Note: the PDK is modified. The flow below ran on ASAP7 with modified .lib files, in which the cells' delays, pin capacitances and power were randomly rescaled. The results are therefore not those of the original ASAP7. The other PDK files (.lef, .gds, wire RC) are unchanged.

`src/rtl/spi_target.sv`:
```
// spi_target: memory-mapped SPI responder, mode 0, MSB first.
// The external master owns SCK/CS_n/MOSI; all three pins are synchronized
// into i_clk and every serial event is handled as a single-cycle strobe.
// Software sees a STATUS/TX/RX register triple and an RX level interrupt.
module spi_target #(
    parameter int         SYNC_STAGES   = 2,
    parameter logic [7:0] UNDERRUN_BYTE = 8'h00
) (
    input  logic        i_clk,
    input  logic        i_rst,
    input  logic [1:0]  i_memAddr,
    input  logic [15:0] i_memDataIn,
    input  logic        i_memWrEn,
    input  logic        i_memRdEn,
    output logic [15:0] o_memDataOut,
    input  logic        i_spiSCK,
    input  logic        i_spiCSn,
    input  logic        i_spiMOSI,
    output logic        o_spiMISO,
    output logic        o_spiMisoEn,
    output logic        o_rxIntr
);

    localparam logic [1:0] ADDR_STATUS = 2'b00;
    localparam logic [1:0] ADDR_TX     = 2'b01;
    localparam logic [1:0] ADDR_RX     = 2'b10;

    // Frame tracking: WAIT holds off after reset until CS_n has been seen
    // high through the synchronizer, so a reset released mid-frame never
    // starts a frame on the tail of the old one.
    typedef enum logic [1:0] {
        ST_WAIT,
        ST_IDLE,
        ST_ACTIVE
    } state_t;

    state_t state, state_nxt;

    logic [SYNC_STAGES-1:0] sck_sync, cs_sync, mosi_sync;
    logic [SYNC_STAGES-1:0] vld_pipe;
    logic                   sck_d;

    logic sck, cs_n, mosi, sync_ok;
    logic sck_rise, sck_fall;
    logic cs_fall, cs_rise, frame_on;

    logic [7:0] tx_data, tx_shift, rx_shift, rx_data;
    logic       tx_pend, rx_valid, reload;
    logic       overrun, underrun, frame_err;
    logic [2:0] bit_cnt;

    logic wr_tx, wr_status, rd_rx;
    logic rise_on, fall_on, byte_done, tx_load;
    logic overrun_set, underrun_set, frame_err_set;

    logic unused_data;
    assign unused_data = ^{i_memDataIn[15:14], i_memDataIn[10:8]};

    // Pin synchronizers; vld_pipe marks which stages hold real pin samples
    // rather than reset values. CS_n resets high (deselected).
    always_ff @(posedge i_clk) begin
        if (i_rst) begin
            sck_sync  <= '0;
            cs_sync   <= '1;
            mosi_sync <= '0;
            vld_pipe  <= '0;
            sck_d     <= 1'b0;
        end else begin
            sck_sync  <= {sck_sync[SYNC_STAGES-2:0], i_spiSCK};
            cs_sync   <= {cs_sync[SYNC_STAGES-2:0], i_spiCSn};
            mosi_sync <= {mosi_sync[SYNC_STAGES-2:0], i_spiMOSI};
            vld_pipe  <= {vld_pipe[SYNC_STAGES-2:0], 1'b1};
            sck_d     <= sck;
        end
    end

    assign sck      = sck_sync[SYNC_STAGES-1];
    assign cs_n     = cs_sync[SYNC_STAGES-1];
    assign mosi     = mosi_sync[SYNC_STAGES-1];
    assign sync_ok  = vld_pipe[SYNC_STAGES-1];
    assign sck_rise = sck & ~sck_d;
    assign sck_fall = ~sck & sck_d;

    // Frame state register; the state doubles as the CS_n edge-detect flop.
    always_ff @(posedge i_clk) begin
        if (i_rst) state <= ST_WAIT;
        else       state <= state_nxt;
    end

    // Frame next-state and CS_n edge strobes.
    always_comb begin
        state_nxt = state;
        cs_fall   = 1'b0;
        cs_rise   = 1'b0;
        frame_on  = 1'b0;
        case (state)
            ST_WAIT: begin
                if (sync_ok && cs_n) state_nxt = ST_IDLE;
            end
            ST_IDLE: begin
                if (!cs_n) begin
                    cs_fall   = 1'b1;
                    state_nxt = ST_ACTIVE;
                end
            end
            ST_ACTIVE: begin
                if (cs_n) begin
                    cs_rise   = 1'b1;
                    state_nxt = ST_IDLE;
                end else begin
                    frame_on  = 1'b1;
                end
            end
            default: state_nxt = ST_WAIT;
        endcase
    end

    assign wr_tx     = i_memWrEn && (i_memAddr == ADDR_TX);
    assign wr_status = i_memWrEn && (i_memAddr == ADDR_STATUS);
    assign rd_rx     = i_memRdEn && (i_memAddr == ADDR_RX);

    assign rise_on   = frame_on & sck_rise;
    assign fall_on   = frame_on & sck_fall;
    assign byte_done = rise_on && (bit_cnt == 3'd7);
    // TX byte is pulled into the shifter at frame start and on the falling
    // edge that follows each completed byte.
    assign tx_load   = cs_fall | (fall_on & reload);

    assign overrun_set   = byte_done & rx_valid & ~rd_rx;
    assign underrun_set  = tx_load & ~tx_pend;
    assign frame_err_set = cs_rise && (bit_cnt != 3'd0);

    // TX holding register and shifter; a same-cycle TX write leaves the old
    // byte going into the shifter and the new one pending.
    always_ff @(posedge i_clk) begin
        if (i_rst) begin
            tx_data  <= '0;
            tx_pend  <= 1'b0;
            tx_shift <= '0;
        end else begin
            if (wr_tx)        tx_data <= i_memDataIn[7:0];
            if (wr_tx)        tx_pend <= 1'b1;
            else if (tx_load) tx_pend <= 1'b0;
            if (tx_load)      tx_shift <= tx_pend ? tx_data : UNDERRUN_BYTE;
            else if (fall_on) tx_shift <= {tx_shift[6:0], 1'b0};
        end
    end

    // Bit counter and reload arm; frame edges restart the byte.
    always_ff @(posedge i_clk) begin
        if (i_rst) begin
            bit_cnt <= '0;
            reload  <= 1'b0;
        end else begin
            if (cs_fall || cs_rise) bit_cnt <= '0;
            else if (rise_on)       bit_cnt <= bit_cnt + 3'd1;
            if (cs_rise)            reload <= 1'b0;
            else if (byte_done)     reload <= 1'b1;
            else if (tx_load)       reload <= 1'b0;
        end
    end

    // RX shifter and holding register; completion beats a same-cycle clear,
    // and a byte landing on an unread RX is dropped.
    always_ff @(posedge i_clk) begin
        if (i_rst) begin
            rx_shift <= '0;
            rx_data  <= '0;
            rx_valid <= 1'b0;
        end else begin
            if (rise_on) rx_shift <= {rx_shift[6:0], mosi};
            if (byte_done && !overrun_set) begin
                rx_data  <= {rx_shift[6:0], mosi};
                rx_valid <= 1'b1;
            end else if (rd_rx && !byte_done) begin
                rx_valid <= 1'b0;
            end
        end
    end

    // Sticky error flags, write-1-to-clear; a set in the same cycle wins.
    always_ff @(posedge i_clk) begin
        if (i_rst) begin
            overrun   <= 1'b0;
            underrun  <= 1'b0;
            frame_err <= 1'b0;
        end else begin
            overrun   <= overrun_set   | (overrun   & ~(wr_status & i_memDataIn[13]));
            underrun  <= underrun_set  | (underrun  & ~(wr_status & i_memDataIn[12]));
            frame_err <= frame_err_set | (frame_err & ~(wr_status & i_memDataIn[11]));
        end
    end

    // Register read mux.
    always_comb begin
        o_memDataOut = '0;
        case (i_memAddr)
            ADDR_STATUS: o_memDataOut = {rx_valid, tx_pend, overrun, underrun,
                                         frame_err, frame_on, 10'b0};
            ADDR_TX:     o_memDataOut = {8'h00, tx_data};
            ADDR_RX:     o_memDataOut = {8'h00, rx_data};
            default:     o_memDataOut = '0;
        endcase
    end

    assign o_spiMISO   = tx_shift[7];
    assign o_spiMisoEn = frame_on;
    assign o_rxIntr    = rx_valid;

endmodule

```
`config.mk`:
```
export PLATFORM = asap7
export DESIGN_NAME = spi_target
export DESIGN_NICKNAME = d
export VERILOG_FILES = /design/src/rtl/spi_target.sv
export SDC_FILE = /design/constraint.sdc
export NUM_CORES = 1
export LEC_CHECK = 0
export ABC_AREA = 1
export ABC_CLOCK_PERIOD_IN_PS = 140
export BUFFER_PORTS_ARGS = -buffer_cell BUFx4_ASAP7_75t_R
export CORE_UTILIZATION = 45
export CORNER = TC
export CTS_BUF_LIST = BUFx4_ASAP7_75t_R
export DETAILED_ROUTE_END_ITERATION = 16
export GPL_TIMING_DRIVEN = 0
export HOLD_SLACK_MARGIN = 12.0
export PLACE_DENSITY = 0.71
export SETUP_SLACK_MARGIN = 50.0
export SLEW_MARGIN = 20
export SYNTH_ARGS = -nofsm -noshare
export SYNTH_HDL_FRONTEND = slang
export SYNTH_SLANG_ARGS = --single-unit
export TC_NLDM_LIB_FILES = /design/modified/asap7sc7p5t_AO_RVT_TT_nldm_211120.lib /design/modified/asap7sc7p5t_INVBUF_RVT_TT_nldm_220122.lib /design/modified/asap7sc7p5t_OA_RVT_TT_nldm_211120.lib /design/modified/asap7sc7p5t_SIMPLE_RVT_TT_nldm_211120.lib /design/modified/asap7sc7p5t_SEQ_RVT_TT_nldm_220123.lib
```
`constraint.sdc`:
```
# times in ps, capacitances in fF
create_clock -name i_clk -period 140 [get_ports i_clk]
set_input_delay 14 -clock i_clk [delete_from_list [all_inputs] [get_ports i_clk]]
set_output_delay 14 -clock i_clk [all_outputs]
set_load 0.5 [all_outputs]
```
`asap7_excerpts/config.mk`:
```
# From asap7/config.mk (excerpt)
# A value set with ?= is a default, which the design's own settings replace.
export DONT_USE_CELLS          = *x1p*_ASAP7* *xp*_ASAP7*
export DONT_USE_CELLS          += SDF* ICG*
export PLACE_DENSITY ?= 0.60
export MIN_ROUTING_LAYER       ?= M2
export MIN_CLK_ROUTING_LAYER   ?= M4
export MAX_ROUTING_LAYER       ?= M7
```
`asap7_excerpts/tech.lef`:
```
# From asap7/lef/asap7_tech_1x_201209.lef (excerpt)
LAYER M2
  TYPE ROUTING ;
  DIRECTION HORIZONTAL ;
  WIDTH 0.018 ;
  PITCH 0.045 0.036 ;
END M2
LAYER M3
  TYPE ROUTING ;
  DIRECTION VERTICAL ;
  PITCH 0.036 ;
  WIDTH 0.018 ;
END M3
LAYER M4
  TYPE ROUTING ;
  DIRECTION HORIZONTAL ;
  PITCH 0.048 ;
  WIDTH 0.024 ;
END M4
LAYER M5
  TYPE ROUTING ;
  DIRECTION VERTICAL ;
  PITCH 0.048 ;
  WIDTH 0.024 ;
END M5
LAYER M6
  TYPE ROUTING ;
  DIRECTION HORIZONTAL ;
  PITCH 0.064 ;
  WIDTH 0.032 ;
END M6
LAYER M7
  TYPE ROUTING ;
  DIRECTION VERTICAL ;
  PITCH 0.064 ;
  WIDTH 0.032 ;
  TYPE ROUTING ;
  DIRECTION VERTICAL ;
END M7
# From asap7/lef/asap7sc7p5t_28_R_1x_220121a.lef (excerpt)
SITE asap7sc7p5t
  CLASS CORE ;
  SIZE 0.054 BY 0.270 ;
END asap7sc7p5t
```
`asap7_excerpts/setRC.tcl`:
```
# From asap7/setRC.tcl (excerpt)
# kohm/um and fF/um, for estimates until the routed wires are extracted.
set_layer_rc -layer M2 -resistance 4.62311E-02 -capacitance 1.84542E-01
set_layer_rc -layer M3 -resistance 3.63251E-02 -capacitance 1.53955E-01
set_layer_rc -layer M4 -resistance 2.03083E-02 -capacitance 1.89434E-01
set_layer_rc -layer M5 -resistance 1.93005E-02 -capacitance 1.71593E-01
set_layer_rc -layer M6 -resistance 1.18619E-02 -capacitance 1.76146E-01
set_layer_rc -layer M7 -resistance 1.25311E-02 -capacitance 1.47030E-01
set_wire_rc -signal -resistance 3.23151E-02 -capacitance 1.73323E-01
set_wire_rc -clock -resistance 5.13971E-02 -capacitance 1.44549E-01
```
`asap7_excerpts/modified/cells.lib`:
```
/* modified .lib: these are not the original PDK's values */
/* Excerpt of the modified library that the flow read. Cells: for some kinds of gate, the type with
   the most instances after synthesis of the first run. Some cells of the worst setup path after
   layout of the first run are included. Delay tables are given for some arcs of that path, cut to
   the rows and columns near its slews and loads. Further tables are examples, with their first few
   index points only. Units and nominal conditions, the same in each file, are given once.
   Everything else is left out. */
/* /design/modified/asap7sc7p5t_AO_RVT_TT_nldm_211120.lib (modified) */
library (asap7sc7p5t_AO_RVT_TT_nldm_211120) {
  delay_model : table_lookup;
  capacitive_load_unit (1,ff);
  leakage_power_unit : "1pW";
  time_unit : "1ps";
  voltage_unit : "1V";
  input_threshold_pct_fall : 50;
  input_threshold_pct_rise : 50;
  nom_voltage : 0.7;
  output_threshold_pct_fall : 50;
  output_threshold_pct_rise : 50;
  slew_lower_threshold_pct_fall : 10;
  slew_lower_threshold_pct_rise : 10;
  slew_upper_threshold_pct_fall : 90;
  slew_upper_threshold_pct_rise : 90;
  lu_table_template (delay_template_7x7_x1) {
    variable_1 : input_net_transition;
    variable_2 : total_output_net_capacitance;
  }
  power_lut_template (power_template_7x7_x1) {
    variable_1 : input_transition_time;
    variable_2 : total_output_net_capacitance;
  }
  cell (AOI21x1_ASAP7_75t_R) {
    area : 0.11664;
    leakage_power () {
      value : 124.42;
    }
    pin (Y) {
      direction : output;
      function : "(!A1 * !B) + (!A2 * !B)";
      timing () {
        related_pin : "A1";
        timing_sense : negative_unate;
        timing_type : combinational;
        cell_rise (delay_template_7x7_x1) {
          index_1 ("5, 10");
          index_2 ("0.36, 0.72");
          values ( \
            "4.44095, 5.27147", \
            "5.11882, 5.94146" \
          );
        }
      }
      internal_power () {
        related_pin : "B";
        when : "(!A1 * !A2)";
        rise_power (power_template_7x7_x1) {
          index_1 ("5, 10");
          index_2 ("0.36, 0.72, 1.44");
          values ( \
            "0.205462, 0.208659, 0.21256", \
            "0.200809, 0.204785, 0.208382" \
          );
        }
      }
    }
    pin (A1) {
      direction : input;
      capacitance : 1.07914;
    }
    pin (A2) {
      direction : input;
      capacitance : 0.93439;
    }
    pin (B) {
      direction : input;
      capacitance : 1.10034;
    }
  }
}
/* /design/modified/asap7sc7p5t_INVBUF_RVT_TT_nldm_220122.lib (modified) */
library (asap7sc7p5t_INVBUF_RVT_TT_nldm_211120) {
  lu_table_template (delay_template_7x7_x1) {
    variable_1 : input_net_transition;
    variable_2 : total_output_net_capacitance;
  }
  power_lut_template (power_template_7x7_x1) {
    variable_1 : input_transition_time;
    variable_2 : total_output_net_capacitance;
  }
  cell (BUFx2_ASAP7_75t_R) {
    area : 0.0729;
    leakage_power () {
      value : 79.1271;
    }
    pin (Y) {
      direction : output;
      function : "A";
    }
    pin (A) {
      direction : input;
      capacitance : 0.544965;
    }
  }
  cell (BUFx4f_ASAP7_75t_R) {
    area : 0.11664;
    pin (Y) {
      direction : output;
      function : "A";
      timing () {
        related_pin : "A";
        timing_sense : positive_unate;
        timing_type : combinational;
        cell_rise (delay_template_7x7_x1) {
          index_1 ("10, 20");
          index_2 ("2.88, 5.76, 11.52");
          values ( \
            "12.6984, 15.0267, 19.2608", \
            "15.0126, 17.3127, 21.5214" \
          );
        }
      }
    }
    pin (A) {
      direction : input;
      capacitance : 1.02427;
    }
  }
  cell (INVx1_ASAP7_75t_R) {
    area : 0.04374;
    leakage_power () {
      value : 42.9734;
    }
    pin (Y) {
      direction : output;
      function : "!A";
      internal_power () {
        related_pin : "A";
        rise_power (power_template_7x7_x1) {
          index_1 ("5, 10, 20");
          index_2 ("0.72, 1.44, 2.88");
          values ( \
            "0.096045, 0.098558, 0.100256", \
            "0.0918272, 0.094198, 0.094924", \
            "0.0903483, 0.091847, 0.0948261" \
          );
        }
      }
    }
    pin (A) {
      direction : input;
      capacitance : 0.632327;
    }
  }
  cell (INVx4_ASAP7_75t_R) {
    area : 0.08748;
    pin (Y) {
      direction : output;
      function : "!A";
      timing () {
        related_pin : "A";
        timing_sense : negative_unate;
        timing_type : combinational;
        cell_rise (delay_template_7x7_x1) {
          index_1 ("10, 20");
          index_2 ("2.88, 5.76");
          values ( \
            "6.1949, 8.36392", \
            "8.24478, 11.0627" \
          );
        }
      }
    }
    pin (A) {
      direction : input;
      capacitance : 2.38318;
    }
  }
}
/* /design/modified/asap7sc7p5t_OA_RVT_TT_nldm_211120.lib (modified) */
library (asap7sc7p5t_OA_RVT_TT_nldm_211120) {
  lu_table_template (delay_template_7x7_x1) {
    variable_1 : input_net_transition;
    variable_2 : total_output_net_capacitance;
  }
  cell (OA211x2_ASAP7_75t_R) {
    area : 0.11664;
    leakage_power () {
      value : 98.2365;
    }
    pin (Y) {
      direction : output;
      function : "(A1 * B * C) + (A2 * B * C)";
      timing () {
        related_pin : "A1";
        timing_sense : positive_unate;
        timing_type : combinational;
        cell_rise (delay_template_7x7_x1) {
          index_1 ("5, 10");
          index_2 ("1.44, 2.88, 5.76");
          values ( \
            "19.7974, 22.948, 28.2084", \
            "20.8577, 24.0124, 29.2665" \
          );
        }
      }
    }
    pin (A1) {
      direction : input;
      capacitance : 0.336783;
    }
    pin (A2) {
      direction : input;
      capacitance : 0.356667;
    }
    pin (B) {
      direction : input;
      capacitance : 0.27173;
    }
    pin (C) {
      direction : input;
      capacitance : 0.279073;
    }
  }
}
/* /design/modified/asap7sc7p5t_SIMPLE_RVT_TT_nldm_211120.lib (modified) */
library (asap7sc7p5t_SIMPLE_RVT_TT_nldm_211120) {
  lu_table_template (delay_template_7x7_x1) {
    variable_1 : input_net_transition;
    variable_2 : total_output_net_capacitance;
  }
  cell (AND3x1_ASAP7_75t_R) {
    area : 0.08748;
    leakage_power () {
      value : 64.4864;
    }
    pin (Y) {
      direction : output;
      function : "(A * B * C)";
      timing () {
        related_pin : "C";
        timing_sense : positive_unate;
        timing_type : combinational;
        cell_rise (delay_template_7x7_x1) {
          index_1 ("5, 10, 20");
          index_2 ("0.72, 1.44");
          values ( \
            "20.2724, 23.5338", \
            "21.1274, 24.3832", \
            "22.6511, 25.8984" \
          );
        }
      }
    }
    pin (A) {
      direction : input;
      capacitance : 0.55437;
    }
    pin (B) {
      direction : input;
      capacitance : 0.519834;
    }
    pin (C) {
      direction : input;
      capacitance : 0.519153;
    }
  }
  cell (NAND2x1_ASAP7_75t_R) {
    area : 0.08748;
    leakage_power () {
      value : 66.6019;
    }
    pin (Y) {
      direction : output;
      function : "(!A) + (!B)";
    }
    pin (A) {
      direction : input;
      capacitance : 0.970379;
    }
    pin (B) {
      direction : input;
      capacitance : 0.970524;
    }
  }
  cell (NAND2x2_ASAP7_75t_R) {
    area : 0.1458;
    pin (Y) {
      direction : output;
      function : "(!A) + (!B)";
      timing () {
        related_pin : "B";
        timing_sense : negative_unate;
        timing_type : combinational;
        cell_fall (delay_template_7x7_x1) {
          index_1 ("5, 10");
          index_2 ("1.44, 2.88");
          values ( \
            "4.88421, 6.43732", \
            "6.04451, 7.64252" \
          );
        }
      }
    }
    pin (A) {
      direction : input;
      capacitance : 1.88361;
    }
    pin (B) {
      direction : input;
      capacitance : 1.99873;
    }
  }
  cell (NOR2x2_ASAP7_75t_R) {
    area : 0.1458;
    leakage_power () {
      value : 170.691;
    }
    pin (Y) {
      direction : output;
      function : "(!A * !B)";
      timing () {
        related_pin : "B";
        timing_sense : negative_unate;
        timing_type : combinational;
        cell_rise (delay_template_7x7_x1) {
          index_1 ("5, 10");
          index_2 ("1.44, 2.88, 5.76");
          values ( \
            "6.17596, 8.32552, 12.5887", \
            "7.31931, 9.52632, 13.8007" \
          );
        }
      }
    }
    pin (A) {
      direction : input;
      capacitance : 1.50602;
    }
    pin (B) {
      direction : input;
      capacitance : 1.59965;
    }
  }
  cell (OR3x1_ASAP7_75t_R) {
    area : 0.08748;
    leakage_power () {
      value : 48.4054;
    }
    pin (Y) {
      direction : output;
      function : "(A) + (B) + (C)";
      timing () {
        related_pin : "A";
        timing_sense : positive_unate;
        timing_type : combinational;
        cell_rise (delay_template_7x7_x1) {
          index_1 ("5, 10, 20");
          index_2 ("0.72, 1.44");
          values ( \
            "7.58368, 9.32805", \
            "8.53883, 10.2799", \
            "10.1776, 11.9229" \
          );
        }
      }
    }
    pin (A) {
      direction : input;
      capacitance : 0.485037;
    }
    pin (B) {
      direction : input;
      capacitance : 0.453511;
    }
    pin (C) {
      direction : input;
      capacitance : 0.453745;
    }
  }
  cell (TIELOx1_ASAP7_75t_R) {
    area : 0.04374;
    leakage_power () {
      value : 0.960242;
    }
    pin (L) {
      direction : output;
      function : "0";
    }
  }
  cell (XNOR2x2_ASAP7_75t_R) {
    area : 0.16038;
    leakage_power () {
      value : 151.384;
    }
    pin (Y) {
      direction : output;
      function : "(A * B) + (!A * !B)";
      timing () {
        related_pin : "A";
        timing_sense : positive_unate;
        timing_type : combinational;
        when : "B";
        cell_rise (delay_template_7x7_x1) {
          index_1 ("5, 10, 20");
          index_2 ("1.44, 2.88, 5.76");
          values ( \
            "19.4394, 22.72, 28.354", \
            "20.4643, 23.7446, 29.3796", \
            "22.46, 25.7294, 31.3435" \
          );
        }
      }
    }
    pin (A) {
      direction : input;
      capacitance : 0.671132;
    }
    pin (B) {
      direction : input;
      capacitance : 0.64884;
    }
  }
}
/* /design/modified/asap7sc7p5t_SEQ_RVT_TT_nldm_220123.lib (modified) */
library (asap7sc7p5t_SEQ_RVT_TT_nldm_220123) {
  lu_table_template (delay_template_7x7) {
    variable_1 : input_net_transition;
    variable_2 : total_output_net_capacitance;
  }
  power_lut_template (passive_power_template_7x1) {
    variable_1 : input_transition_time;
  }
  cell (DFFHQNx1_ASAP7_75t_R) {
    area : 0.2916;
    leakage_power () {
      value : 158.519;
    }
    pin (QN) {
      direction : output;
      function : "IQN";
      timing () {
        related_pin : "CLK";
        timing_sense : non_unate;
        timing_type : rising_edge;
        cell_fall (delay_template_7x7) {
          index_1 ("10, 20, 40");
          index_2 ("0.72, 1.44, 2.88");
          values ( \
            "26.8671, 29.8489, 34.5894", \
            "28.7318, 31.7145, 36.454", \
            "31.9453, 34.9233, 39.6618" \
          );
        }
      }
    }
    pin (CLK) {
      direction : input;
      capacitance : 0.507968;
      internal_power () {
        when : "(!D * !QN)";
        fall_power (passive_power_template_7x1) {
          index_1 ("5, 10");
          values ( \
            "0.659913, 0.655966" \
          );
        }
      }
    }
    pin (D) {
      direction : input;
      capacitance : 0.59794;
    }
    ff (IQN,IQNN) {
      clocked_on : "CLK";
      next_state : "!D";
    }
  }
}
```
(results with the modified .lib)
Word level (Yosys, flattened, before mapping)
Cells that the tools add are included.

operators by class
  add/sub/neg operators = 1
  eq/ne operators = 8
  multiplexer cells = 19
  bitwise gates (word level) = 25
  reduce and logical (&&, ||, !) cells = 21

operators with widths
  cell                 count
  $pmux 16 s3          1
  $mux 8               3
  $and 1x1->1          14
  $mux 1               11
  $logic_and 1x1->1    8
  $reduce_bool 2->1    4
  $not 1->1            7
  $mux 2               3
  $ne 2x2->1 const B   3
  $pmux 2 s3           1
  $eq 2x1->1 const B   2
  $eq 2x2->1 const B   2
  $logic_not 2->1      2
  $or 1x1->1           4
  $reduce_or 2->1      2
  $add 3x1->3 const B  1
  $eq 3x3->1 const B   1
  $reduce_and 3->1     1
  $reduce_bool 3->1    1
  $logic_not 1->1      2
  $logic_or 1x1->1     1

word-level totals
  register bits after elaboration = 51

Logic depth before layout (Yosys ltp)
Gate-level depths: netlist of the first run.

  word-level depth = 9
  depth in mapped cells = 7

Worst setup path after synthesis of the first run
No wires, ideal clock.

  path type = register to register
  start point = reg state[0]
  end point = reg rx_data[7]
  library setup time = 8.7 ps
  data arrival time = 127.1 ps
  data required time = 131.3 ps
  setup slack = 4.1 ps
  stages on the path, launching flop included = 6
  path buffers = 1
  path through = DFFHQNx1 NAND3x1 NOR3x1 BUFx4f AO21x1 AOI21x1

between the ends
  longest elaborated chain between the ends = 8

ends and longest elaborated chain
  what                       line  RTL
  start: declaration         37    state_t state, state_nxt;
  start signal: assignment   87    else state <= state_nxt;
  $eq 2x2->1 *               96    case (state)
  $mux 1 *                   96
  $and 1x1->1 *              122   assign rise_on = frame_on & sck_rise;
  $logic_and 1x1->1 *        124   assign byte_done = rise_on && (bit_cnt == 3'd7);
  $and 1x1->1 (2 in series)  129   assign overrun_set = byte_done & rx_valid & ~rd_rx;
  $logic_not 1->1            172   if (byte_done && !overrun_set) begin
  $logic_and 1x1->1 *        172
  end signal: assignment     173   rx_data <= {rx_shift[6:0], mosi};
  end: declaration           47    logic [7:0] tx_data, tx_shift, rx_shift, rx_data;

Every way passes the cells marked *; elsewhere a longest branch is shown, timed or not.
A chain may end at the register's enable or synchronous reset.

Final worst setup path of the first run
  start point = reg state[1]
  end point = out o_memDataOut[10]

between the ends
  longest elaborated chain between the ends = 3

ends and longest elaborated chain
  what              line  RTL
  $eq 2x2->1        96
  $mux 1            96
  $pmux 16 s3       197   case (i_memAddr)
  end: declaration  15    output logic [15:0] o_memDataOut,

No other way between the ends.

The excerpt's cells in the synthesized netlist of the first run
cells by type
  cell                           count  total area (um^2)
  DFFHQNx1                       51     14.872
  INVx1                          49     2.143
  AOI21x1                        38     4.432
  NAND2x1                        18     1.575
  BUFx2                          17     1.239
  NOR2x2                         11     1.604
  OR3x1                          10     0.875
  OA211x2                        8      0.933
  AND3x1                         7      0.612
  BUFx4f                         3      0.350
  XNOR2x2                        1      0.160
  NAND2x2                        1      0.146
  INVx4                          1      0.087
  TIELOx1                        1      0.044
  types not in the excerpt (16)  81     8.938
  all cells                      297    38.010

Cell delays on the worst setup path of the routed design of the first run
With extracted wires. A load is pins plus wire; the timer also models wire resistance, so a delay can differ from the table's value at that load.

launch
  path type = register to output
  launch clock arrival = 40.3 ps

arcs
  cell      pins       edge in and out  wire delay to the input (ps)  input transition (ps)  output load (fF)  cell delay (ps)  arrival at the output (ps)
  DFFHQNx1  CLK to QN  rise to fall     0.0                           19.8                   2.54              35.2             75.5
  INVx4     A to Y     fall to rise     0.2                           19.0                   3.38              8.4              84.2
  NAND2x2   B to Y     rise to fall     0.2                           9.6                    2.46              7.0              91.4
  NOR2x2    B to Y     fall to rise     0.2                           9.0                    2.07              8.0              99.5
  AND3x1    C to Y     rise to rise     0.3                           10.5                   1.12              22.9             122.8
  BUFx4f    A to Y     rise to rise     0.1                           14.0                   0.68              11.8             134.8

end of the path
  data arrival time = 134.8 ps
  data required time = 126.0 ps
  setup slack = -8.8 ps

(results with the modified .lib)
==> impl_metrics.sql, run 1 <==
INSERT INTO impl_metrics (metric_group, metric, value, unit) VALUES
('timing', 'final.min_clock_period', '149', 'ps'),
('outcome', 'result_of_the_run', 'finished, violations left', ''),
('critical_path', 'cp.arrival', '135', 'ps'),
('layout', 'areaGrowthSynthToFinish', '40.3', '%'),
('timing', 'max-slew-margin-rel', '87.9', '%'),
('timing', 'report.final.slew_viol_count', '0', ''),
('critical_path', 'required', '126', 'ps'),
('timing', 'timing.clock.skew', '2.76', 'ps'),
('synth', 'synth-warning-count', '1', ''),
('layout', 'layout-drive-gt1-share', '48.9', '%'),
('floorplan', 'start_util', '46.7', '%'),
('critical_path', 'setup.worst_path.end_class', 'primary output', ''),
('power_and_ir_drop', 'post-layout-total-power', '0.803', 'mW'),
('timing', 'fin_hold_ws', '12.8', 'ps'),
('timing', 'post-route-worst-setup-slack', '-8.84', 'ps'),
('power_and_ir_drop', 'max-vdd-ir-drop', '4820', 'µV'),
('power_and_ir_drop', 'p_leak', '41.4', 'nW'),
('global_routing', 'grt_util_all_layers', '7.45', '%'),
('timing', 'grt_setup_unrepaired', 'yes', ''),
('synth', 'synth_ff_type', 'DFFHQNx1', ''),
('placed_design', 'placedCellCount', '398', ''),
('layout', 'finalNetCount', '421', ''),
('synth', 'synth_top_area_share', '39.1', '%'),
('clocking', 'cts-root-buf', 'BUFx4', ''),
('synth', 'syn-instance-count', '297', ''),
('drt', 'totalWireLength', '744', 'µm'),
('layout', 'multiInputGateArea', '20.3', 'µm²'),
('drt', 'detailedRoute.firstIterationViolations', '59', ''),
('clocking', 'clkSinkCount', '51', ''),
('floorplan', 'die_area', '125', 'µm²'),
('placed_design', 'dp.final_hpwl', '508', 'µm'),
('synth', 'synth_area_leaders', 'DFFHQNx1 39%, AOI21x1 12%, AO21x1 6.9%', ''),
('outcome', 'failed_checks', 'negative setup slack', ''),
('global_routing', 'pin_count_of_the_biggest_net_entering_global_routing', '16', ''),
('layout', 'n_fill_cell', '420', ''),
('synth', 'yosysSeqAreaShare', '39.1', '%'),
('timing', 'final_hold_viol_count', '0', ''),
('flow_run', 'timing.max_cap.violations', '0', ''),
('synth', 'synth_top_cell_by_area', 'DFFHQNx1', ''),
('synth', 'netlist_top_cells_count', '51 x DFFHQNx1, 49 x INVx1, 38 x AOI21x1', ''),
('synth', 'synthesis.area', '38.0', 'µm²'),
('timing', 'final-setup-viol-count', '8', ''),
('synth', 'synthDistinctLibCells', '30', ''),
('floorplan', 'io_pins', '44', ''),
('clocking', 'numCtsBuffers', '5', ''),
('floorplan', 'die_y', '11.2', 'µm'),
('critical_path', 'critical_path_start_end_classification', 'reg2out', ''),
('global_routing', 'grt_remaining_overflow', '0', ''),
('synth', 'avgSynthCellArea', '0.128', 'µm²'),
('synth', 'synth_most_common_cell', 'DFFHQNx1', ''),
('drt', 'wl_m2', '285', 'µm'),
('timing', 'worstMarginPinSlew', '38.6', 'ps'),
('floorplan', 'die_width', '11.2', 'µm'),
('floorplan', 'fp-row-count', '33', ''),
('placed_design', 'finalWeightedCongestion', '0.525', ''),
('timing', 'post-route-period-util', '106', '%'),
('layout', 'post-route-util', '65.6', '%'),
('drt', 'antenna_violating_nets_post_route', '0', ''),
('placed_design', 'dp_slack', '-9.94', 'ps'),
('clocking', 'cts.path.max_buffers', '2', ''),
('hold_path', 'worst_min_delay_path_category', 'in2reg', ''),
('floorplan', 'core_area', '81.3', 'µm²'),
('critical_path', 'worstSetupStartpointType', 'register', ''),
('critical_path', 'timing.critical_path.fanout_max', '2', ''),
('power_and_ir_drop', 'power_per_cell_area', '15100', 'nW/µm²'),
('timing', 'timing.setup.tns', '-18.0', 'ps'),
('layout', 'antenna-diode-count', '0', ''),
('synth', 'synth.ff_latch_count', '51', ''),
('global_routing', 'grt_pass1_wl', '1200', 'µm'),
('drt', 'detailedRoute.firstPassIterationCount', '3', ''),
('global_routing', 'first_global_vias', '2586', '');
==> kinds of logic (layout without fill, tap and decap cells) <==
kind of cell	Yosys count	in the layout	share of synthesized area, %
and+or+nand+nor	68	69	19.6
buffers and inverters	79	177	12.8
xor gates and xnor gates	1	1	0.422
AOI/OAI and AO/OA	97	97	28.0
other	1	2	0.115
DFF	51	51	39.1
==> sequential cells by signal, summed over array words and instances, names as in the netlist, 2 cells and up <==
register   cells
cs_sync        2
tx_data        8
rx_shift       7
vld_pipe       2
bit_cnt        3
rx_data        8
state          2
mosi_sync      2
sck_sync       2
tx_shift       8
==> power by group <==
group	total [mW]	leakage, nW	switching [mW]	internal (mW)
combinational	0.0969	33.1	0.0506	0.0462
clock	0.195	0.518	0.148	0.0469
sequential	0.511	7.81	0.00580	0.505
==> final timing paths <==
path	startpoint	to	slack, ps	cells past startpoint
min reg2reg	cs_sync[0]$_SDFF_PP1_	cs_sync[1]$_SDFF_PP1_	26	1
max	state[1]$_SDFFE_PP0P_	o_memDataOut[10]	-9	5
max reg2reg	state[1]$_SDFFE_PP0P_	tx_pend$_SDFFE_PP0P_	-3	9
min	i_memDataIn[12]	underrun$_SDFF_PP0_	13	5
==> critical path, cell delays in order (launching register included) <==
cell      delay, ps
DFFHQNx1         35
INVx4             8
NAND2x2           7
NOR2x2            8
AND3x1           23
BUFx4f           12
==> layer usage <==
metal	share of wire, %	vias up	track usage [%]
M7	0	-	0
M6	0	0	0
M5	1.7	0	1.31
M4	8.7	18	2.37
M3	51	112	15.7
M2	38	1446	16.6
M1	-	1141	-
==> final cells by class <==
| type | count | share of cell area (%) |
|---|---|---|
| Timing Repair Buffer | 90 | 17.9 |
| Tap cell | 66 | 3.61 |
| Multi-Input combinational cell | 167 | 38.0 |
| Sequential cell | 51 | 27.9 |
| Clock buffer | 5 | 0.957 |
| Inverter | 53 | 5.69 |
| Buffer | 26 | 5.39 |
| Clock inverter | 3 | 0.383 |
| Tie cell | 2 | 0.164 |
==> what timing repair did <==
item / in CTS / in global routing
hold buffers: 15 / 4
gates cloned: 4 / 1
endpoints found under the setup margin: 55 / 58
pin swaps: 24 / 19
resized for setup: 71 / 24
setup buffers: 22 / 11
hold endpoints to repair: 30 / 4
==> cells in the final DEF (no fill, tap or decap), drive strengths merged <==
cell type	n
AND2	2
AND3	7
AO21	30
AO22	8
AOI21	38
AOI211	2
BUF	121
CKINVDC	1
DFFHQN	51
INV	55
NAND2	19
NAND3	9
NOR2	18
NOR3	3
OA21	3
OA211	8
OAI21	8
OR2	1
OR3	10
TIELO	2
XNOR2	1
(Power assumes the default switching activity.)
==> inputs of run 2 (changes only) <==
- GPL_TIMING_DRIVEN: 0 -> unset
(results with the modified .lib)
==> run 2 against run 1 <==
Compared with the run above: the flow still finishes with violations (negative setup slack); register-to-register slack is essentially flat; via count shrank 3.2%; die area is the same; hold slack lost 0.42 ps; count of clock-buffer cells in the layout grew 2; first-iteration DRC count shrank 14%; critical path type unchanged; largest power group unchanged.
==> impl_metrics.sql, run 2 (synthesis results as in run 1) <==
INSERT INTO impl_metrics (metric_group, metric, value, unit) VALUES
('drt', 'route.detailed.wl_per_inst', '1.50', 'µm'),
('placed_design', 'dp.final_hpwl', '448', 'µm'),
('power_and_ir_drop', 'power.sequential.fraction', '64.0', '%'),
('critical_path', 'timing.rr.end', 'rx_data[0]$_SDFFE_PP0P_', ''),
('timing', 'final.min_clock_period', '148', 'ps'),
('critical_path', 'regToRegStartpoint', 'state[1]$_SDFFE_PP0P_', ''),
('drt', 'detailedRoute.firstIterationViolations', '51', ''),
('flow_run', 'timing.max_cap.violations', '0', ''),
('critical_path', 'critical_path_start_end_classification', 'reg2out', ''),
('timing', 'max-slew-margin-rel', '71.9', '%'),
('timing', 'timing.clock.skew', '3.25', 'ps'),
('drt', 'totalWireLength', '666', 'µm'),
('layout', 'finalNetCount', '401', ''),
('timing', 'timing.setup.tns', '-38.4', 'ps'),
('layout', 'layout-drive-gt1-share', '43.5', '%'),
('power_and_ir_drop', 'p_leak', '37.5', 'nW'),
('clocking', 'clkLatencyLatePin', '41', 'ps'),
('drt', 'detailedRoute.firstPassIterationCount', '2', ''),
('clocking', 'clkSinkCount', '51', ''),
('power_and_ir_drop', 'power.net_switching', '0.194', 'mW'),
('floorplan', 'die_y', '11.2', 'µm'),
('layout', 'antenna-diode-count', '0', ''),
('global_routing', 'grt_util_all_layers', '6.87', '%'),
('critical_path', 'required', '126', 'ps'),
('layout', 'n_fill_cell', '435', ''),
('timing', 'report.final.slew_viol_count', '0', ''),
('timing', 'fin_hold_ws', '12.4', 'ps'),
('timing', 'grt_setup_unrepaired', 'yes', ''),
('layout', 'areaGrowthSynthToFinish', '30.8', '%'),
('placed_design', 'port_buffers', '36', ''),
('power_and_ir_drop', 'pwr-share-comb', '11.0', '%'),
('critical_path', 'worstSetupStartpointType', 'register', ''),
('timing', 'post-route-period-util', '106', '%'),
('floorplan', 'die_area', '125', 'µm²'),
('clocking', 'cts.path.max_buffers', '2', ''),
('critical_path', 'rr_worst_depth', '8', ''),
('drt', 'vias', '2629', ''),
('placed_design', 'dpl_cell_area', '42.7', 'µm²'),
('floorplan', 'start_util', '46.7', '%'),
('outcome', 'failed_checks', 'negative setup slack', ''),
('layout', 'final_area', '49.7', 'µm²'),
('global_routing', 'first_global_vias', '2560', ''),
('timing', 'fmax', '6760', 'MHz'),
('timing', 'final-setup-viol-count', '11', ''),
('global_routing', 'grt_pass1_wl', '1110', 'µm'),
('hold_path', 'hold-path-endpoint', 'underrun$_SDFF_PP0_', ''),
('layout', 'leading_cell_type_in_the_layout_fill_and_taps_excluded', 'DFFHQNx1', ''),
('timing', 'worstMarginPinSlew', '89.9', 'ps'),
('layout', 'multiInputGateArea', '19.0', 'µm²'),
('clocking', 'cts_h_tree_depth', '2', ''),
('critical_path', 'setup.worst_path.end_class', 'primary output', ''),
('outcome', 'result_of_the_run', 'finished, violations left', ''),
('critical_path', 'timing.critical_path.cells', 'INVx4 -> NAND2x2 -> NOR2x2 -> AND3x1 -> BUFx4f', ''),
('floorplan', 'fp-row-count', '33', ''),
('power_and_ir_drop', 'share_clk_of_total_power', '25.0', '%'),
('power_and_ir_drop', 'p_int', '0.606', 'mW'),
('critical_path', 'cp.arrival', '134', 'ps'),
('timing', 'post-route-worst-setup-slack', '-7.88', 'ps'),
('layout', 'top_regs', 'rx_data: 8 flops, tx_data: 8 flops, tx_shift: 8 flops', ''),
('layout', 'stdcell_count', '443', ''),
('power_and_ir_drop', 'max-vdd-ir-drop', '6410', 'µV'),
('clocking', 'cts_tree', 'built', ''),
('power_and_ir_drop', 'power_switching_share', '24.2', '%'),
('clocking', 'numCtsBuffers', '5', ''),
('hold_path', 'hold_path.startpoint', 'i_memDataIn[12]', ''),
('critical_path', 'critical-path-slowest-cell', 'DFFHQNx1', ''),
('power_and_ir_drop', 'power_per_cell_area', '16100', 'nW/µm²'),
('clocking', 'cts-root-buf', 'BUFx4', ''),
('critical_path', 'cpPeakStageDelay', '35', 'ps'),
('hold_path', 'worst_hold_path.num_cells', '5', ''),
('drt', 'drc', '0', ''),
('global_routing', 'pin_count_of_the_biggest_net_entering_global_routing', '34', ''),
('critical_path', 'timing.critical_path.fanout_max', '2', ''),
('layout', 'seq_area', '14.9', 'µm²'),
('layout', 'mostFrequentLayoutCells', '49 x DFFHQNx1, 38 x AOI21x1, 36 x INVx1, 30 x AO21x1, 26 x BUFx4', ''),
('floorplan', 'io_pins', '44', ''),
('floorplan', 'die_width', '11.2', 'µm'),
('placed_design', 'placedCellCount', '381', ''),
('drt', 'antenna_violating_nets_post_route', '0', ''),
('clocking', 'clock_pin_slew_on_the_worst_setup_and_hold_paths', '21', 'ps'),
('placed_design', 'dp_slack', '6.13', 'ps'),
('drt', 'route.detailed.vias_per_inst', '5.93', ''),
('placed_design', 'finalWeightedCongestion', '0.494', ''),
('layout', 'post-route-util', '61.1', '%'),
('critical_path', 'critical_path.top_delay_family', 'simple AND/OR/NAND/NOR gates', ''),
('floorplan', 'core_area', '81.3', 'µm²'),
('timing', 'final_hold_viol_count', '0', ''),
('critical_path', 'buffer_and_inverter_count_on_the_worst_path', '2', ''),
('global_routing', 'grt_remaining_overflow', '0', ''),
('critical_path', 'internal_reg_to_reg_setup_slack', '-4', 'ps'),
('hold_path', 'worst_min_delay_path_category', 'in2reg', ''),
('power_and_ir_drop', 'post-layout-total-power', '0.800', 'mW');
-- run 2: changes by cell type in the layout (fill, tap and decap cells not counted), sizes merged --
cell  change
BUF      -17
INV       -2
NOR3      -1
-- run 2: final cells by class --
type	count	area share, %
clock buffer	7	1.44
clock inverter	1	0.147
inverter	53	6.07
multi-input combinational	166	38.2
sequential	51	30.0
tap	66	3.87
tie	2	0.176
timing repair buffer	97	20.1
-- run 2: routing by layer --
| layer | part of all wire, % | global-route usage (%) | vias to the layer above | wire [µm] |
|---|---|---|---|---|
| M5 | 1.8 | 1.62 | 0 | 12 |
| M6 | 0 | 0 | 0 | 0 |
| M1 | - | - | 1106 | - |
| M4 | 9.8 | 2.34 | 17 | 65 |
| M2 | 38 | 15.1 | 1401 | 250 |
| M7 | 0 | 0 | - | 0 |
| M3 | 51 | 14.3 | 105 | 337 |
-- run 2: worst max path at each step --
stage	startpoint	end	slack (ps)	cells after the start
after global placement	cs_sync[1]$_SDFF_PP1_	underrun$_SDFF_PP0_	8	6
after CTS	state[1]$_SDFFE_PP0P_	o_memDataOut[10]	-8	5
after global routing	state[1]$_SDFFE_PP0P_	o_memDataOut[10]	-13	5
after floorplan	cs_sync[1]$_SDFF_PP1_	tx_pend$_SDFFE_PP0P_	4	6
after detailed placement	cs_sync[1]$_SDFF_PP1_	underrun$_SDFF_PP0_	6	6
final	state[1]$_SDFFE_PP0P_	o_memDataOut[10]	-8	5
-- run 2: power groups by stage --
stage / Combinational (mW) / Clock (mW) / Sequential, mW
2_1_floorplan: 0.0543 / 0 / 0.531
3_5_place_dp: 0.0650 / 0 / 0.533
3_3_place_gp: 0.0647 / 0 / 0.533
5_1_grt: 0.0933 / 0.215 / 0.511
6_report: 0.0882 / 0.200 / 0.511
4_1_cts: 0.0848 / 0.203 / 0.512
-- run 2: repair_timing --
action,CTS,global route
pin swaps,6,9
cloned,5,2
setup buffers,18,6
resized for setup,59,14
setup endpoints to repair,49,58
hold endpoints to repair,30,0
hold buffers,23,0
-- run 2: tightest hold or removal path: cells and delay by family --
kind	cells	cell delay (ps)
AOI/OAI and AO/OA	2	14
buffers and inverters	3	34
==> inputs of run 3 (changes only) <==
- SETUP_SLACK_MARGIN: 50.0 -> 15.0
(results with the modified .lib)
==> run 3 against run 2 <==
Compared with the run above: the flow still finishes with violations (negative setup slack); non-clock buffer count down 3; flip-flop and latch count did not move; clock power fell by 10%; first-iteration DRC count fell by 65%; core utilization fell by 2.2 points; register-to-register slack better by 6 ps; hold slack improved by 0.19 ps; count of clock-buffer cells in the layout down 1.
==> impl_metrics.sql, run 3 (synthesis results as in run 1) <==
INSERT INTO impl_metrics (metric_group, metric, value, unit) VALUES
('critical_path', 'crit_path_start', 'state[1]$_SDFFE_PP0P_', ''),
('power_and_ir_drop', 'post-layout-total-power', '0.775', 'mW'),
('layout', 'leading_cell_type_in_the_layout_fill_and_taps_excluded', 'DFFHQNx1', ''),
('drt', 'antenna_violating_nets_post_route', '0', ''),
('timing', 'fin_hold_ws', '12.6', 'ps'),
('drt', 'totalWireLength', '669', 'µm'),
('floorplan', 'io_pins', '44', ''),
('clocking', 'clkSinkCount', '51', ''),
('drt', 'route.detailed.wl_per_inst', '1.53', 'µm'),
('floorplan', 'die_width', '11.2', 'µm'),
('flow_run', 'timing.max_cap.violations', '0', ''),
('drt', 'detailedRoute.firstPassIterationCount', '2', ''),
('timing', 'final_hold_viol_count', '0', ''),
('layout', 'top_regs', 'rx_data: 8 flops, tx_data: 8 flops, tx_shift: 8 flops', ''),
('drt', 'vias', '2593', ''),
('outcome', 'failed_checks', 'negative setup slack', ''),
('clocking', 'numCtsBuffers', '5', ''),
('drt', 'wl_m4', '51', 'µm'),
('timing', 'timing.clock.skew', '3.56', 'ps'),
('outcome', 'result_of_the_run', 'finished, violations left', ''),
('timing', 'final.min_clock_period', '145', 'ps'),
('critical_path', 'cp.arrival', '131', 'ps'),
('clocking', 'cts-root-buf', 'BUFx4', ''),
('clocking', 'clock_pin_slew_on_the_worst_setup_and_hold_paths', '21', 'ps'),
('clocking', 'cts_tree', 'built', ''),
('global_routing', 'grt_util_all_layers', '6.81', '%'),
('floorplan', 'fp-row-count', '33', ''),
('timing', 'grt_setup_unrepaired', 'yes', ''),
('global_routing', 'pin_count_of_the_biggest_net_entering_global_routing', '22', ''),
('global_routing', 'first_global_vias', '2451', ''),
('layout', 'final_area', '47.9', 'µm²'),
('floorplan', 'die_area', '125', 'µm²'),
('drt', 'drc', '0', ''),
('hold_path', 'worst_min_delay_path_category', 'in2reg', ''),
('global_routing', 'grt_remaining_overflow', '0', ''),
('layout', 'layout-drive-gt1-share', '39.8', '%'),
('timing', 'post-route-worst-setup-slack', '-4.96', 'ps'),
('critical_path', 'regToRegStartpoint', 'state[0]$_SDFFE_PP0P_', ''),
('timing', 'worstMarginPinSlew', '39.5', 'ps'),
('timing', 'post-route-period-util', '104', '%'),
('drt', 'wl_m2', '274', 'µm'),
('placed_design', 'dpl_cell_area', '42.6', 'µm²'),
('layout', 'mostFrequentLayoutCells', '50 x DFFHQNx1, 38 x AOI21x1, 37 x INVx1, 30 x AO21x1, 28 x BUFx4', ''),
('clocking', 'clkLatencyLatePin', '41', 'ps'),
('floorplan', 'die_y', '11.2', 'µm'),
('layout', 'seq_area', '14.9', 'µm²'),
('layout', 'antenna-diode-count', '0', ''),
('timing', 'final-setup-viol-count', '1', ''),
('critical_path', 'critical_path_start_end_classification', 'reg2out', ''),
('timing', 'fmax', '6900', 'MHz'),
('layout', 'n_fill_cell', '412', ''),
('floorplan', 'start_util', '46.7', '%'),
('placed_design', 'port_buffers', '36', ''),
('layout', 'finalNetCount', '398', ''),
('power_and_ir_drop', 'p_leak', '34.9', 'nW'),
('drt', 'route.detailed.vias_per_inst', '5.92', ''),
('critical_path', 'setup.worst_path.end_class', 'primary output', ''),
('critical_path', 'timing.critical_path.fanout_max', '2', ''),
('clocking', 'cts_h_tree_depth', '2', ''),
('hold_path', 'hold_path.startpoint', 'i_rst', ''),
('floorplan', 'core_area', '81.3', 'µm²'),
('global_routing', 'grt_pass1_wl', '1100', 'µm'),
('layout', 'areaGrowthSynthToFinish', '26.0', '%'),
('critical_path', 'worstSetupStartpointType', 'register', ''),
('timing', 'max-slew-margin-rel', '87.6', '%'),
('placed_design', 'dp.final_hpwl', '479', 'µm'),
('power_and_ir_drop', 'max-vdd-ir-drop', '5280', 'µV'),
('critical_path', 'required', '126', 'ps'),
('drt', 'routed-wl-m3', '332', 'µm'),
('layout', 'multiInputGateArea', '18.6', 'µm²'),
('power_and_ir_drop', 'power_per_cell_area', '16200', 'nW/µm²'),
('drt', 'detailedRoute.firstIterationViolations', '18', ''),
('clocking', 'cts.path.max_buffers', '2', ''),
('placed_design', 'finalWeightedCongestion', '0.514', ''),
('timing', 'report.final.slew_viol_count', '0', '');
run 3: critical path, cell delays in order, from the launching register on:
cell	delay, ps
DFFHQNx1	35
INVx4	8
NAND2x2	7
NOR2x2	8
AND3x1	22
BUFx4f	12
run 3: stage by stage:
stage	utilization (%)	instances	setup slack (ps)	TNS (ps)
detailed placement	52.4	386	7.49	0
global route	58.9	438	-9.49	-21.5
floorplan	-	298	4.37	0
CTS	58.4	435	-7.04	-7.15
global placement	52.4	386	10.3	0
finish	58.9	438	-4.96	-4.96
run 3: metal layers:
metal | share of wire, % | vias to the layer above | global-route usage [%]
M2 | 41 | 1381 | 15.2
M3 | 50 | 99 | 14.1
M6 | 0 | 0 | 0
M1 | - | 1099 | -
M7 | 0 | - | 0
M4 | 7.6 | 14 | 2.14
M5 | 1.5 | 0 | 1.48
run 3: worst paths after layout:
path	endpoint	slack [ps]	depth (start not counted)
hold reg to reg	cs_sync[1]$_SDFF_PP1_	27	1
setup / recovery	o_memDataOut[10]	-5	5
hold / removal	tx_shift[6]$_SDFFE_PP0P_	13	5
setup reg to reg	tx_shift[4]$_SDFFE_PP0P_	2	9
run 3: power by group:
part           switching, mW  leakage (nW)  total (mW)  internal (mW)
Sequential           0.00572          7.81       0.512          0.506
Clock                  0.130         0.415       0.180         0.0495
Combinational         0.0445          26.7      0.0830         0.0385
Total                  0.180          34.9       0.775          0.595
run 3: cell type report:
| type | count | share of cell area (%) |
|---|---|---|
| clock buffer | 6 | 1.28 |
| inverter | 53 | 5.42 |
| multi-input combinational | 166 | 38.8 |
| sequential | 51 | 31.1 |
| tap | 66 | 4.02 |
| tie | 2 | 0.183 |
| timing repair buffer | 94 | 19.2 |
run 3: timing repair:
item	CTS	global route
resized for setup	33	10
hold buffers	24	0
setup endpoints to repair	40	41
pin swaps	7	6
endpoints found under the hold margin	23	0
setup buffers	17	3
cloned	2	0
